### src/rtl/pack_ctrl_pkg.sv
// Shared types and default sizes for the pack line controller.
package pack_ctrl_pkg;

  localparam int CACHE_LINE_DEF = 128;
  localparam int WORD_SIZE_DEF  = 64;
  localparam int LEN_W_DEF      = 7;
  localparam int FILL_W_DEF     = 8;

  typedef logic [FILL_W_DEF-1:0] fill_t;

  typedef enum logic [1:0] {
    ACCUM = 2'd0,
    EMIT  = 2'd1,
    SPILL = 2'd2,
    FLUSH = 2'd3
  } state_t;

endpackage

### src/rtl/pack_line_stats.sv
// Saturating activity counters for the pack line controller.
// Only instantiated when PACK_LINE_STATS_EN is defined.
module pack_line_stats
  import pack_ctrl_pkg::*;
#(
  parameter int FILL_W = FILL_W_DEF
) (
  input  logic              i_clk,
  input  logic              i_reset,
  input  logic              i_line_done,
  input  logic              i_data_en,
  input  logic [FILL_W-1:0] i_data_bits,
  input  logic              i_pad_en,
  input  logic [FILL_W-1:0] i_pad_bits,
  output logic [31:0]       o_line_count,
  output logic [31:0]       o_bit_count,
  output logic [31:0]       o_pad_count
);

  logic [32:0] line_sum;
  logic [32:0] bit_sum;
  logic [32:0] pad_sum;

  // Widened sums; bit 32 set means the counter would wrap.
  always_comb begin
    line_sum = {1'b0, o_line_count} + 33'd1;
    bit_sum  = {1'b0, o_bit_count} + 33'(i_data_bits);
    pad_sum  = {1'b0, o_pad_count} + 33'(i_pad_bits);
  end

  // Counter registers, pinned at all-ones once they saturate.
  always_ff @(posedge i_clk or negedge i_reset) begin
    if (!i_reset) begin
      o_line_count <= '0;
      o_bit_count  <= '0;
      o_pad_count  <= '0;
    end else begin
      if (i_line_done)
        o_line_count <= line_sum[32] ? '1 : line_sum[31:0];
      if (i_data_en)
        o_bit_count <= bit_sum[32] ? '1 : bit_sum[31:0];
      if (i_pad_en)
        o_pad_count <= pad_sum[32] ? '1 : pad_sum[31:0];
    end
  end

endmodule

### src/rtl/pack_line_controller.sv
// Sequencing FSM for the compressed-bit packing datapath: places variable
// length words into a line register, splits words that straddle a line,
// pads the final line of a block and hands lines downstream.
// Optional macro PACK_LINE_STATS_EN adds line/bit/pad counters.
//
// state | meaning
// ACCUM | accept words, write them at the current fill offset
// EMIT  | line complete, wait for downstream handshake
// SPILL | write the tail of a straddling word at offset 0
// FLUSH | pad the rest of the final line with zeros
module pack_line_controller
  import pack_ctrl_pkg::*;
#(
  parameter int CACHE_LINE = CACHE_LINE_DEF,
  parameter int WORD_SIZE  = WORD_SIZE_DEF,
  parameter int LEN_W      = LEN_W_DEF,
  parameter int FILL_W     = FILL_W_DEF
) (
  input  logic              i_clk,
  input  logic              i_reset,
  input  logic              i_len_valid,
  input  logic [LEN_W-1:0]  i_len,
  input  logic              i_last,
  output logic              o_len_ready,
  output logic [FILL_W-1:0] o_shift_amount,
  output logic [LEN_W-1:0]  o_src_offset,
  output logic              o_wr_en,
  output logic [FILL_W-1:0] o_wr_bits,
  output logic              o_pad_en,
  output logic              o_line_valid,
  input  logic              i_line_ready,
  output logic              o_line_last,
  output logic              o_len_err
`ifdef PACK_LINE_STATS_EN
  ,
  output logic [31:0]       o_line_count,
  output logic [31:0]       o_bit_count,
  output logic [31:0]       o_pad_count
`endif
);

  localparam logic [FILL_W-1:0] CL_F = FILL_W'(CACHE_LINE);
  localparam logic [LEN_W-1:0]  WS_L = LEN_W'(WORD_SIZE);

  state_t            state_q, state_d;
  logic [FILL_W-1:0] fill_q, fill_d;
  logic [FILL_W-1:0] spill_q, spill_d;
  logic [LEN_W-1:0]  split_q, split_d;
  logic              last_q, last_d;

  logic              len_over;
  logic [LEN_W-1:0]  len_c;
  logic [FILL_W-1:0] len_f;
  logic [FILL_W-1:0] sum;
  logic [FILL_W-1:0] room;

  // Clamp the incoming length and precompute fill arithmetic.
  always_comb begin
    len_over = (i_len > WS_L);
    len_c    = len_over ? WS_L : i_len;
    len_f    = FILL_W'(len_c);
    sum      = fill_q + len_f;
    room     = CL_F - fill_q;
  end

  // State and bookkeeping registers.
  always_ff @(posedge i_clk or negedge i_reset) begin
    if (!i_reset) begin
      state_q <= ACCUM;
      fill_q  <= '0;
      spill_q <= '0;
      split_q <= '0;
      last_q  <= 1'b0;
    end else begin
      state_q <= state_d;
      fill_q  <= fill_d;
      spill_q <= spill_d;
      split_q <= split_d;
      last_q  <= last_d;
    end
  end

  // Next-state and packer control outputs.
  always_comb begin
    state_d        = state_q;
    fill_d         = fill_q;
    spill_d        = spill_q;
    split_d        = split_q;
    last_d         = last_q;
    o_len_ready    = 1'b0;
    o_shift_amount = '0;
    o_src_offset   = '0;
    o_wr_en        = 1'b0;
    o_wr_bits      = '0;
    o_pad_en       = 1'b0;
    o_line_valid   = 1'b0;
    o_line_last    = 1'b0;
    o_len_err      = 1'b0;

    case (state_q)
      ACCUM: begin
        o_len_ready = 1'b1;
        if (i_len_valid) begin
          o_len_err = len_over;
          if (len_f != '0) begin
            o_wr_en        = 1'b1;
            o_shift_amount = fill_q;
            if (sum < CL_F) begin
              o_wr_bits = len_f;
              fill_d    = sum;
              if (i_last) begin
                last_d  = 1'b1;
                state_d = FLUSH;
              end
            end else if (sum == CL_F) begin
              o_wr_bits = len_f;
              fill_d    = '0;
              last_d    = i_last;
              state_d   = EMIT;
            end else begin
              // Straddle: the head fills this line, the tail waits in SPILL.
              o_wr_bits = room;
              spill_d   = sum - CL_F;
              split_d   = LEN_W'(room);
              fill_d    = '0;
              last_d    = i_last;
              state_d   = EMIT;
            end
          end else if (i_last && fill_q != '0) begin
            last_d  = 1'b1;
            state_d = FLUSH;
          end
        end
      end

      FLUSH: begin
        o_wr_en        = 1'b1;
        o_pad_en       = 1'b1;
        o_shift_amount = fill_q;
        o_wr_bits      = CL_F - fill_q;
        state_d        = EMIT;
      end

      EMIT: begin
        o_line_valid = 1'b1;
        o_line_last  = last_q && (spill_q == '0);
        if (i_line_ready) begin
          if (spill_q != '0) begin
            state_d = SPILL;
          end else begin
            fill_d  = '0;
            last_d  = 1'b0;
            state_d = ACCUM;
          end
        end
      end

      SPILL: begin
        o_wr_en        = 1'b1;
        o_shift_amount = '0;
        o_src_offset   = split_q;
        o_wr_bits      = spill_q;
        fill_d         = spill_q;
        spill_d        = '0;
        state_d        = last_q ? FLUSH : ACCUM;
      end

      default: state_d = ACCUM;
    endcase
  end

`ifdef PACK_LINE_STATS_EN
  pack_line_stats #(
    .FILL_W (FILL_W)
  ) u_stats (
    .i_clk        (i_clk),
    .i_reset      (i_reset),
    .i_line_done  (o_line_valid && i_line_ready),
    .i_data_en    (o_wr_en && !o_pad_en),
    .i_data_bits  (o_wr_bits),
    .i_pad_en     (o_wr_en && o_pad_en),
    .i_pad_bits   (o_wr_bits),
    .o_line_count (o_line_count),
    .o_bit_count  (o_bit_count),
    .o_pad_count  (o_pad_count)
  );
`endif

endmodule

### config.mk
export PLATFORM = asap7
export DESIGN_NAME = pack_line_controller
export DESIGN_NICKNAME = d
export VERILOG_FILES = /design/src/rtl/pack_ctrl_pkg.sv /design/src/rtl/pack_line_stats.sv /design/src/rtl/pack_line_controller.sv
export SDC_FILE = /design/constraint.sdc
export NUM_CORES = 1
export LEC_CHECK = 0
export BUFFER_PORTS_ARGS = -buffer_cell BUFx2_ASAP7_75t_R
export CAP_MARGIN = 10
export CORE_UTILIZATION = 30
export CORNER = TC
export DETAILED_ROUTE_END_ITERATION = 7
export PLACE_DENSITY = 0.48
export SETUP_SLACK_MARGIN = 30.0
export SLEW_MARGIN = 0
export SYNTH_ARGS = -nofsm -noshare
export SYNTH_HDL_FRONTEND = slang
export SYNTH_SLANG_ARGS = --single-unit
### constraint.sdc
# times in ps, capacitances in fF
create_clock -name i_clk -period 1410 [get_ports i_clk]
set_input_delay 282 -clock i_clk [delete_from_list [all_inputs] [get_ports i_clk]]
set_output_delay 282 -clock i_clk [all_outputs]
set_load 10 [all_outputs]
# Word-level counts from Yosys, hierarchy flattened
# Index checks and enable logic that the tools add are counted.
[op_classes]
order_cmp = 2
reduce_logical = 16
bitwise_logic = 2
n_div = 0
eq_ne = 12
shift = 0
n_addsub = 3
n_mul = 0
mux = 47
[ops]
columns = ["operator", "count"]
rows = [
  ["$mux W8", 15],
  ["$pmux W8 S3", 2],
  ["$pmux W8 S2", 2],
  ["$reduce_bool A8 Y1", 3],
  ["$mux W2", 8],
  ["$mux W1", 15],
  ["$reduce_and A5 Y1", 3],
  ["$mux W7", 2],
  ["$ne A2 B2 Y1 const B", 6],
  ["$add A8 B7 Y8", 1],
  ["$eq A8 B8 Y1 const B", 1],
  ["$logic_not A8 Y1", 1],
  ["$lt A8 B8 Y1 const B", 1],
  ["$pmux W2 S4", 1],
  ["$sub A8 B8 Y8 const A", 1],
  ["$sub A8 B8 Y8 const B", 1],
  ["$gt A7 B7 Y1 const B", 1],
  ["$reduce_and A6 Y1", 1],
  ["$eq A2 B2 Y1 const B", 2],
  ["$ne A4 B4 Y1 const B", 1],
  ["$pmux W1 S2", 2],
  ["$reduce_and A4 Y1", 1],
  ["$reduce_bool A2 Y1", 2],
  ["$ne A3 B3 Y1 const B", 1],
  ["6 further kinds", 8],
]
[totals]
latch_bits = 0
in_bits = 12
romBits = 0
ramBits = 0
out_inout_bits = 29
memories = 0
reg_bits = 26
elab_cells = 87

# Longest topological paths before layout
# Gate-level depths: netlist (run 1).
[logic_depth]
word_depth = 9
depth_mapped = 13
mapped_depth_nobuf = 11

# Worst setup path after synthesis (run 1)
# Ideal clock, no wire load.
[synth_path]
kind = "input to output"
from = "input i_len[4]"
to = "output o_wr_bits[7]"
t_arrival_ps = 612.3
slack_ps = 515.7
required_ps = 1128.0
cell_stages = 10
path_cell_list = "BUFx6f > OR5x1 > OA211x2 > OR4x2 > AO21x1 > BUFx6f > NAND2x2 > BUFx6f > AO21x1 > AO32x1"
[synth_between]
elab_chain_len = 9
[synth_lines]
columns = ["item", "line_no", "rtl"]
rows = [
  ["start, declared", "pack_line_controller.sv:22", "input logic [LEN_W-1:0] i_len,"],
  ["$gt A7 B7 Y1", "pack_line_controller.sv:59", "len_over = (i_len > WS_L);"],
  ["$mux W7 (*)", "pack_line_controller.sv:60", "len_c = len_over ? WS_L : i_len;"],
  ["branches (longest 4 deep; another with $add A8 B7 Y8)", "--", ""],
  ["$mux W8 (*)", "pack_line_controller.sv:105", "if (len_f != '0) begin"],
  ["$mux W8 (*)", "pack_line_controller.sv:103", "if (i_len_valid) begin"],
  ["$pmux W8 S3 (*)", "pack_line_controller.sv:100", "case (state_q)"],
  ["end, declared", "pack_line_controller.sv:28", "output logic [FILL_W-1:0] o_wr_bits,"],
]
# Mark *: on every way between the ends.

# Worst setup path in the final report (run 1)
[layout_path]
from = "input i_len[6]"
to = "output o_wr_bits[6]"
# The elaborated chain is that of the path after synthesis.

==> tab_implementation.tex, run 1 <==
\begin{tabular}{lr}
\hline
Metric & Value \\
\hline
\multicolumn{2}{l}{\textbf{Status}} \\
Outcome & completed \\
\multicolumn{2}{l}{\textbf{Yosys}} \\
Proportion of synthesized flip-flops having asynchronous set or reset & 100\% \\
Synth top area cells & DFFASRHQNx1 (24\%), AO21x1 (6.0\%), NAND2x1 (5.8\%) \\
Gate count of the mapped netlist & 327 \\
Number of distinct library cells after synthesis & 41 \\
Area share of the largest cell type after synthesis & 24.3\% \\
Sequential-to-total area share from yosys stat & 24.3\% \\
Netlist area before placement & 40.6 µm² \\
Flops \& latches, synth & 26 \\
YS warnings & 1 \\
Dominant synthesized flop cell & DFFASRHQNx1 \\
Library cell occupying the most area in the post-synthesis netlist & DFFASRHQNx1 \\
Mean cell area of the mapped netlist & 0.124 µm² \\
\multicolumn{2}{l}{\textbf{Place}} \\
Cells after DPL & 452 \\
Placed wire-length estimate after detailed placement & 840 µm \\
PortBufs & 40 \\
Routability-driven placement congestion ratio & 0.562 \\
\multicolumn{2}{l}{\textbf{Worst setup path}} \\
Cell with the largest stage delay on the worst path & NAND2x2 \\
Most common cell on crit path & AO21x1 \\
Highest net fanout along the worst path & 19 \\
Required time of the worst setup path & 1128 ps \\
Data arrival at the endpoint of the critical path & 693 ps \\
Cell-by-cell listing of the critical path & BUFx2 > INVx2 > AO21x1 > OA211x2 > OR4x2 > AO21x1 > NAND2x2 > AO21x1 > AO222x2 > BUFx2 \\
Delay of the slowest critical-path stage & 54 ps \\
Startpoint type of the worst setup path & input port \\
Worst setup EP type & primary output \\
Critical path type & in2out \\
\multicolumn{2}{l}{\textbf{STA}} \\
Tightest slew margin relative to the limit & 59.6\% \\
Sum Neg Setup Slack & 0 ps \\
Clock period minus worst slack & 975 ps \\
Fmax & 1.03 GHz \\
Period Utilization, post-route & 69.1\% \\
Final slew viol count & 0 \\
Number of endpoints failing setup at the final stage & 0 \\
Transition at the pin with the smallest max-transition slack & 129 ps \\
Clock skew & 4.43 ps \\
RSZ-0062 raised after global routing & false \\
Number of failing hold endpoints at the final stage & 0 \\
\multicolumn{2}{l}{\textbf{Routing}} \\
M4 wire len & 73 µm \\
Routed length on M3 & 527 µm \\
Antenna viol nets, final & 0 \\
M2 Routed Length & 442 µm \\
Initial drt markers & 88 \\
Via-to-Cell Ratio & 7.29 \\
Uppermost metal layer occupied by signal nets & M5 \\
Total number of vias & 3319 \\
Routed WL per cell & 2.38 µm \\
Total Wirelength & 1.08 mm \\
Number of design rule violations left after detail routing & 0 \\
First-pass iteration count of the detailed router & 6 \\
\multicolumn{2}{l}{\textbf{Final layout}} \\
Total inserted antenna cells & 0 \\
Fill count & 697 \\
Register area & 9.86 µm² \\
Ratio of cells with drive above 1 in the final layout & 32.9\% \\
Net total in the final layout & 386 \\
Post-layout utilization of the core & 34.3\% \\
Relative area change from synthesis to final layout & 10.9\% \\
Multi-input logic area & 26.8 µm² \\
Final Non-Filler Cells & 455 \\
\multicolumn{2}{l}{\textbf{Floorplanning}} \\
Height of the die & 13.6 µm \\
Width of the die & 13.6 µm \\
Floorplan die area & 186 µm² \\
IO Count & 41 \\
Initial Utilization & 31.0\% \\
Std-Cell Core Area & 131 µm² \\
Site row count & 42 \\
\multicolumn{2}{l}{\textbf{CTS}} \\
Number of buffers created by CTS & 3 \\
Clock latency on the worst-skew pair & 56 ps \\
TritonCTS clock tree & built \\
Max Buffers Root-to-Sink & 2 \\
Clock transition at the registers of the reported paths & 30 ps \\
Post-CTS setup buffers & 0 \\
H-tree Lvls & 1 \\
Post\_cts resized & 0 \\
Number of buffers inserted by hold repair at cts & 0 \\
Root buffer selected by CTS & BUFx4 \\
CTS sink count & 26 \\
\multicolumn{2}{l}{\textbf{Power and ir drop}} \\
Pwr/cell area & 5840 nW/µm² \\
Leakage power total & 30.7 nW \\
Maximum resistive drop on vdd & 1.44 mV \\
\multicolumn{2}{l}{\textbf{Global route}} \\
Wire length of the first global-routing pass & 1.63 mm \\
Vias in the first global route & 2958 \\
Pin count of the biggest net entering global routing & 27 \\
Final global-route overflow total & 0 \\
Overall track demand over capacity in global routing & 7.18\% \\
\multicolumn{2}{l}{\textbf{Flow run}} \\
Reported max-cap violation count & 0 \\
\multicolumn{2}{l}{\textbf{Worst hold path}} \\
Type of the tightest min-delay check & reg2reg \\
\hline
\end{tabular}
[Yosys cell counts, drive strengths merged (10+ instances only)]
| master | instances |
|---|---|
| INV | 33 |
| AO21 | 28 |
| NAND2 | 28 |
| DFFASRHQN | 26 |
| BUF | 25 |
| AND3 | 20 |
| NOR2 | 18 |
| OA21 | 18 |
| AND2 | 16 |
| OR3 | 15 |
| AO32 | 11 |
| XNOR2 | 11 |
| AND5 | 10 |
[metrics by stage]
step | instance area [µm²] | total power, mW | setup slack [ps] | hold WS, ps
6_report | 45.0 | 0.263 | 435 | 68.5
3_3_place_gp | 44.7 | 0.252 | 444 | 69.4
5_1_grt | 45.0 | 0.272 | 421 | 71.1
2_1_floorplan | 41.7 | 0.233 | 516 | 66.7
4_1_cts | 45.0 | 0.263 | 438 | 68.8
3_5_place_dp | 44.7 | 0.253 | 439 | 69.0
[layer usage]
metal	up-vias	global-route usage (%)
M7	-	0
M6	0	0
M5	0	2.10
M4	38	1.31
M3	201	14.3
M2	1850	17.2
M1	1230	-
[cell usage in the layout (no fill, tap or decap), types with 2 or more instances in the layout]
| cell | count |
|---|---|
| AND2x2 | 13 |
| AND2x4 | 3 |
| AND3x1 | 20 |
| AND4x1 | 7 |
| AND5x1 | 10 |
| AO211x2 | 7 |
| AO21x1 | 28 |
| AO221x1 | 2 |
| AO222x2 | 2 |
| AO22x1 | 4 |
| AO32x1 | 11 |
| AOI21x1 | 4 |
| AOI22x1 | 5 |
| BUFx2 | 40 |
| BUFx4 | 3 |
| DFFASRHQNx1 | 26 |
| INVx1 | 31 |
| INVx2 | 2 |
| MAJx2 | 2 |
| NAND2x1 | 27 |
| NOR2x1 | 18 |
| NOR3x1 | 4 |
| OA211x2 | 4 |
| OA21x2 | 18 |
| OAI21x1 | 4 |
| OR2x2 | 7 |
| OR3x1 | 15 |
| OR4x1 | 2 |
| OR5x1 | 3 |
| TIEHIx1 | 26 |
| XNOR2x2 | 11 |
| XOR2x2 | 4 |
[path summary, 6_finish.rpt]
path | slack [ps] | cells past startpoint | to | from
worst max register to register | 897 | 11 | split_q[4] | fill_q[0]
worst min register to register | 69 | 2 | last_q | last_q
min in group asynchronous | 243 | 1 | split_q[2] | i_reset
worst min-delay path | 69 | 2 | last_q | last_q
max in group asynchronous | 1142 | 1 | fill_q[5] | i_reset
worst max-delay path | 435 | 10 | o_wr_bits[6] | i_len[6]
[area by class of cell]
| cell class | count | area share, % |
|---|---|---|
| clock buffer | 3 | 0.680 |
| inverter | 33 | 3.27 |
| multi-input combinational | 242 | 59.5 |
| sequential | 26 | 21.9 |
| tap | 84 | 5.44 |
| tie | 26 | 2.53 |
| timing repair buffer | 41 | 6.68 |
[cells by family after synthesis]
group	count (synthesis)	synth area share, %
and+or+nand+nor	132	31.6
DFF	26	24.3
AOI/OAI and AO/OA	92	27.3
other	1	0.108
xor gates and xnor gates	15	5.93
buffers and inverters	58	9.60
adders and majority gates	3	1.15
[worst max-delay path, delay by kind of cell]
| kind | cells | cell delay, ps |
|---|---|---|
| buf+inv | 3 | 120 |
| simple gates | 2 | 107 |
| compound gates | 5 | 175 |
[report_power, final]
group | total [mW] | switching, mW | internal (mW)
combinational | 0.200 | 0.123 | 0.0773
sequential | 0.0523 | 0.0158 | 0.0365
clock | 0.0107 | 0.00682 | 0.00392
total | 0.263 | 0.145 | 0.118
[sequential cells by signal, indices dropped and copies added (netlist names)]
name,cells
fill_q,8
spill_q,8
split_q,7
state_q,2
last_q,1
No activity file was read; power rests on OpenSTA's default activity.
==> run 2: changes to the inputs <==
Settings changed: ABC_AREA from default to 1, PLACE_DENSITY 0.48 to 0.49.
Clock period 1410 ps to 870 ps, I/O delays scaled along.
==> run 2 against run 1 <==
Compared with the run above: combinational power up 70%; sequential cell count unchanged; critical path depth up 1; worst hold slack worse by 11 ps; critical endpoint unchanged; largest power group unchanged.
==> tab_implementation.tex, run 2 <==
\begin{tabular}{lr}
\hline
Metric & Value \\
\hline
\multicolumn{2}{l}{\textbf{Status}} \\
Outcome & completed \\
\multicolumn{2}{l}{\textbf{STA}} \\
Transition at the pin with the smallest max-transition slack & 179 ps \\
Period Utilization, post-route & 82.4\% \\
Number of endpoints failing setup at the final stage & 0 \\
Fmax & 1.40 GHz \\
Clock period minus worst slack & 717 ps \\
Number of failing hold endpoints at the final stage & 0 \\
Clock skew & 4.79 ps \\
Setup ws final & 153 ps \\
Final slew viol count & 0 \\
Tightest slew margin relative to the limit & 44.2\% \\
RSZ-0062 raised after global routing & false \\
Sum Neg Setup Slack & 0 ps \\
\multicolumn{2}{l}{\textbf{Worst setup path}} \\
Highest net fanout along the worst path & 18 \\
R2R cell count & 10 \\
FF-to-FF Start & fill\_q[0] \\
Cell with the largest stage delay on the worst path & XOR2x2 \\
Required time of the worst setup path & 696 ps \\
Worst reg-to-reg setup slack & 361 ps \\
Startpoint type of the worst setup path & input port \\
Worst setup EP type & primary output \\
Delay of the slowest critical-path stage & 59 ps \\
Data arrival at the endpoint of the critical path & 543 ps \\
Cell-by-cell listing of the critical path & BUFx2 > INVx4 > NAND3x1 > OAI21x1 > AOI21x1 > OAI21x1 > XOR2x2 > NOR2x1 > AO21x1 > AO21x1 > BUFx2 \\
Critical path type & in2out \\
Endpoint of the lowest-slack register-to-register path & split\_q[0] \\
\multicolumn{2}{l}{\textbf{Floorplanning}} \\
Std-Cell Core Area & 136 µm² \\
Site row count & 43 \\
IO Count & 41 \\
Floorplan die area & 190 µm² \\
Width of the die & 13.8 µm \\
Initial Utilization & 30.6\% \\
Height of the die & 13.8 µm \\
\multicolumn{2}{l}{\textbf{CTS}} \\
Max Buffers Root-to-Sink & 2 \\
TritonCTS clock tree & built \\
Number of buffers inserted by hold repair at cts & 0 \\
Number of buffers created by CTS & 3 \\
Post\_cts resized & 0 \\
Clock transition at the registers of the reported paths & 29 ps \\
CTS sink count & 26 \\
H-tree Lvls & 1 \\
Root buffer selected by CTS & BUFx4 \\
Post-CTS setup buffers & 0 \\
Clock latency on the worst-skew pair & 57 ps \\
\multicolumn{2}{l}{\textbf{Global route}} \\
Wire length of the first global-routing pass & 1.52 mm \\
Final global-route overflow total & 0 \\
Pin count of the biggest net entering global routing & 27 \\
Overall track demand over capacity in global routing & 6.31\% \\
Vias in the first global route & 2879 \\
\multicolumn{2}{l}{\textbf{Yosys}} \\
Mean cell area of the mapped netlist & 0.121 µm² \\
Netlist area before placement & 41.6 µm² \\
Most frequent cell after synthesis & INVx1 \\
Sequential-to-total area share from yosys stat & 23.7\% \\
List of most frequent post-synthesis cells & INVx1 (49), NOR2x1 (39), NAND2x1 (37) \\
Area share of the largest cell type after synthesis & 23.7\% \\
Dominant synthesized flop cell & DFFASRHQNx1 \\
Flops \& latches, synth & 26 \\
Number of distinct library cells after synthesis & 34 \\
Gate count of the mapped netlist & 343 \\
Library cell occupying the most area in the post-synthesis netlist & DFFASRHQNx1 \\
YS warnings & 1 \\
Proportion of synthesized flip-flops having asynchronous set or reset & 100\% \\
Synth top area cells & DFFASRHQNx1 (24\%), OAI21x1 (8.4\%), NOR2x1 (8.2\%) \\
\multicolumn{2}{l}{\textbf{Final layout}} \\
Ratio of cells with drive above 1 in the final layout & 25.3\% \\
Relative area change from synthesis to final layout & 13.6\% \\
Commonest non-fill, non-tap cell in the layout & INVx1 \\
Most frequent cells in the layout & INVx1 (49), BUFx2 (40), NOR2x1 (39) \\
Net total in the final layout & 413 \\
Total inserted antenna cells & 0 \\
Post-layout utilization of the core & 34.8\% \\
Fill count & 743 \\
Registers with the most flip-flops & fill\_q x8, spill\_q x8, split\_q x7 \\
Final Non-Filler Cells & 485 \\
\multicolumn{2}{l}{\textbf{Power and ir drop}} \\
Leakage power total & 31.5 nW \\
Total power consumption of the routed design & 0.445 mW \\
Pwr/cell area & 9410 nW/µm² \\
Maximum resistive drop on vdd & 1.94 mV \\
\multicolumn{2}{l}{\textbf{Flow run}} \\
Reported max-cap violation count & 0 \\
\multicolumn{2}{l}{\textbf{Worst hold path}} \\
Hold path depth & 1 \\
Type of the tightest min-delay check & reg2reg \\
Hold Path End & split\_q[3] \\
Min-delay src & split\_q[3] \\
\multicolumn{2}{l}{\textbf{Routing}} \\
Via-to-Cell Ratio & 6.14 \\
Routed WL per cell & 1.97 µm \\
Total number of vias & 2979 \\
Number of design rule violations left after detail routing & 0 \\
First-pass iteration count of the detailed router & 3 \\
Initial drt markers & 51 \\
Antenna viol nets, final & 0 \\
Total Wirelength & 954 µm \\
\multicolumn{2}{l}{\textbf{Place}} \\
Setup slack at placement & 157 ps \\
Routability-driven placement congestion ratio & 0.552 \\
PortBufs & 40 \\
Cells after DPL & 481 \\
Placed wire-length estimate after detailed placement & 808 µm \\
\hline
\end{tabular}
-- run 2: kinds of logic (layout without fill, tap and decap cells) --
| family | count (synthesis) | count (layout) | share of synthesized area [%] |
|---|---|---|---|
| AOI/OAI and AO/OA | 85 | 85 | 22.6 |
| and+or+nand+nor | 146 | 146 | 37.2 |
| DFF | 26 | 26 | 23.7 |
| adders and majority gates | 1 | 1 | 0.491 |
| buffers and inverters | 67 | 98 | 9.29 |
| other | 1 | 26 | 0.105 |
| xor gates and xnor gates | 17 | 17 | 6.59 |
-- run 2: how the worst max path moves through the flow --
stage,start,to,slack [ps],cells past startpoint
after floorplan,i_len[6],o_wr_bits[1],250,10
after global placement,i_len[6],o_wr_bits[6],159,11
after detailed placement,i_len[6],o_wr_bits[6],157,11
after CTS,i_len[6],o_wr_bits[6],157,11
after global routing,i_len[6],o_wr_bits[0],142,11
final,i_len[6],o_wr_bits[6],153,11
-- run 2: area by class of cell --
| cell class | count | area [µm²] | share of cell area [%] |
|---|---|---|---|
| inverters | 54 | 2.54 | 5.37 |
| flip-flops and latches | 26 | 9.86 | 20.8 |
| well taps | 86 | 2.51 | 5.30 |
| repair buffers | 40 | 2.92 | 6.17 |
| clock buffers | 4 | 0.481 | 1.02 |
| tie cells | 26 | 1.14 | 2.41 |
| multi-input cells | 249 | 27.8 | 58.9 |
-- run 2: routing by layer --
layer	routed length (µm)	share of wire, %	track usage, %	vias up
M2	421	44	14.8	1678
M5	16	1.7	1.25	0
M4	44	4.6	1.14	24
M6	0	0	0	0
M7	0	0	0	-
M1	-	-	-	1186
M3	472	49	13.2	91
-- run 2: power by group --
part / switching [mW] / internal [mW] / total [mW]
combinational: 0.225 / 0.115 / 0.340
clock: 0.0112 / 0.0101 / 0.0213
sequential: 0.0241 / 0.0595 / 0.0835
total: 0.260 / 0.184 / 0.445
-- run 2: stage by stage --
stage,area [µm²],hold slack (ps)
after floorplan,42.7,56.8
after global placement,46.8,58.3
after detailed placement,46.8,58.9
after CTS,47.3,57.8
after global routing,47.3,59.0
final,47.3,57.1
-- run 2: worst max-delay path, delay by kind of cell --
family                 cells  cell delay, ps
AO/OA/AOI/OAI              5             120
AND/OR/NAND/NOR            2              56
buffers and inverters      3             127
XOR/XNOR                   1              59
==> run 3: changes to the inputs <==
Settings changed: PLACE_DENSITY 0.49 to 0.48.
Clock period 870 ps to 715 ps, I/O delays scaled along.
==> run 3 against run 2 <==
Compared with the run above: design area did not move; core utilization did not move; first-iteration DRC count rose by 18%; combinational power rose by 21%; die area did not move; non-clock buffer count did not move; clock power rose by 23%; critical path depth did not move; setup slack got worse by 94 ps; sequential share of layout area did not move.
==> tab_implementation.tex, run 3 (same netlist as run 2, synthesis figures left out) <==
\begin{tabular}{lr}
\hline
Metric & Value \\
\hline
\multicolumn{2}{l}{\textbf{Status}} \\
Outcome & completed \\
\multicolumn{2}{l}{\textbf{Final layout}} \\
Most frequent cells in the layout & INVx1 (49), BUFx2 (40), NOR2x1 (39) \\
Registers with the most flip-flops & fill\_q x8, spill\_q x8, split\_q x7 \\
Area of all placed cells without fillers & 47.3 µm² \\
Relative area change from synthesis to final layout & 13.6\% \\
Commonest non-fill, non-tap cell in the layout & INVx1 \\
Post-layout utilization of the core & 34.8\% \\
Net total in the final layout & 413 \\
Total inserted antenna cells & 0 \\
Ratio of cells with drive above 1 in the final layout & 25.3\% \\
\multicolumn{2}{l}{\textbf{Place}} \\
Routability-driven placement congestion ratio & 0.557 \\
PortBufs & 40 \\
Placed wire-length estimate after detailed placement & 802 µm \\
Instance area at placement & 46.8 µm² \\
\multicolumn{2}{l}{\textbf{STA}} \\
Tightest slew margin relative to the limit & 45.6\% \\
Clock skew & 4.06 ps \\
Period Utilization, post-route & 91.7\% \\
Final slew viol count & 0 \\
Transition at the pin with the smallest max-transition slack & 174 ps \\
RSZ-0062 raised after global routing & false \\
Fmax & 1.53 GHz \\
Clock period minus worst slack & 656 ps \\
Final-layout worst hold slack & 57.1 ps \\
Number of failing hold endpoints at the final stage & 0 \\
Number of endpoints failing setup at the final stage & 0 \\
Sum Neg Setup Slack & 0 ps \\
\multicolumn{2}{l}{\textbf{Floorplanning}} \\
Initial Utilization & 30.6\% \\
Std-Cell Core Area & 136 µm² \\
IO Count & 41 \\
Width of the die & 13.8 µm \\
Height of the die & 13.8 µm \\
Floorplan die area & 190 µm² \\
Site row count & 43 \\
\multicolumn{2}{l}{\textbf{CTS}} \\
Clock transition at the registers of the reported paths & 27 ps \\
CTS sink count & 26 \\
Number of buffers inserted by hold repair at cts & 0 \\
Post\_cts resized & 0 \\
Max Buffers Root-to-Sink & 2 \\
Root buffer selected by CTS & BUFx4 \\
Post-CTS setup buffers & 0 \\
H-tree Lvls & 1 \\
Number of buffers created by CTS & 3 \\
TritonCTS clock tree & built \\
Clock latency on the worst-skew pair & 56 ps \\
\multicolumn{2}{l}{\textbf{Worst setup path}} \\
Highest net fanout along the worst path & 18 \\
Startpoint type of the worst setup path & input port \\
Endpoint of the lowest-slack register-to-register path & split\_q[0] \\
Data arrival at the endpoint of the critical path & 513 ps \\
Worst reg-to-reg setup slack & 221 ps \\
Critical path type & in2out \\
Launching element of the worst setup path & i\_len[6] \\
FF-to-FF Start & fill\_q[0] \\
Worst setup EP type & primary output \\
R2R cell count & 10 \\
Worst setup path end & o\_wr\_bits[6] \\
Required time of the worst setup path & 572 ps \\
\multicolumn{2}{l}{\textbf{Routing}} \\
Number of design rule violations left after detail routing & 0 \\
Antenna viol nets, final & 0 \\
Total number of vias & 2929 \\
Routed WL per cell & 1.95 µm \\
Initial drt markers & 60 \\
Via-to-Cell Ratio & 6.04 \\
First-pass iteration count of the detailed router & 4 \\
Total Wirelength & 948 µm \\
\multicolumn{2}{l}{\textbf{Power and ir drop}} \\
Pwr/cell area & 11400 nW/µm² \\
Total power consumption of the routed design & 0.540 mW \\
Leakage power total & 31.5 nW \\
Maximum resistive drop on vdd & 2.06 mV \\
\multicolumn{2}{l}{\textbf{Global route}} \\
Vias in the first global route & 2800 \\
Overall track demand over capacity in global routing & 6.22\% \\
Final global-route overflow total & 0 \\
Pin count of the biggest net entering global routing & 27 \\
Wire length of the first global-routing pass & 1.49 mm \\
\multicolumn{2}{l}{\textbf{Flow run}} \\
Reported max-cap violation count & 0 \\
\multicolumn{2}{l}{\textbf{Worst hold path}} \\
Type of the tightest min-delay check & reg2reg \\
\hline
\end{tabular}
-- run 3: cell counts in the layout (fill, tap and decap cells not counted) --
No cell type changed its count.
-- run 3: cell type report --
cell class / count / area (µm²)
Inverter: 54 / 2.54
Clock buffer: 4 / 0.481
Sequential cell: 26 / 9.86
Tap cell: 86 / 2.51
Fill cell: 694 / 88.8
Multi-Input combinational cell: 249 / 27.8
Tie cell: 26 / 1.14
Timing Repair Buffer: 40 / 2.92
-- run 3: how the worst min path moves through the flow --
stage	depth (start not counted)	to	slack [ps]	startpoint
floorplan	1	split_q[4]	57	split_q[4]
global placement	1	split_q[5]	58	split_q[5]
detailed placement	1	split_q[5]	59	split_q[5]
CTS	1	split_q[5]	58	split_q[5]
global route	1	split_q[6]	58	split_q[6]
finish	1	split_q[6]	57	split_q[6]
-- run 3: metrics by stage --
step                cells  setup slack [ps]
floorplan             368               157
global placement      481              65.6
detailed placement    481              58.7
CTS                   485              58.6
global route          485              41.3
finish                485              59.4
-- run 3: critical path: stages --
cell and delay (ps):
BUFx2 46, INVx4 44, NAND3x1 39, OAI21x1 22, AOI21x1 30, OAI21x1 21, XOR2x2 60, NOR2x1 17
AO21x1 24, AO21x1 22, BUFx2 36
-- run 3: power by group --
part | switching (mW) | internal [mW] | total [mW]
sequential | 0.0290 | 0.0724 | 0.101
clock | 0.0138 | 0.0123 | 0.0261
combinational | 0.273 | 0.140 | 0.412
total | 0.316 | 0.224 | 0.540
-- run 3: per-layer routing --
metal  up-vias  wire length [µm]  track usage, %
M1        1186                 -               -
M2        1600               415            14.7
M3         119               460            12.5
M4          24                52            1.53
M5           0                18            1.36
M6           0                 0               0
M7           -                 0               0
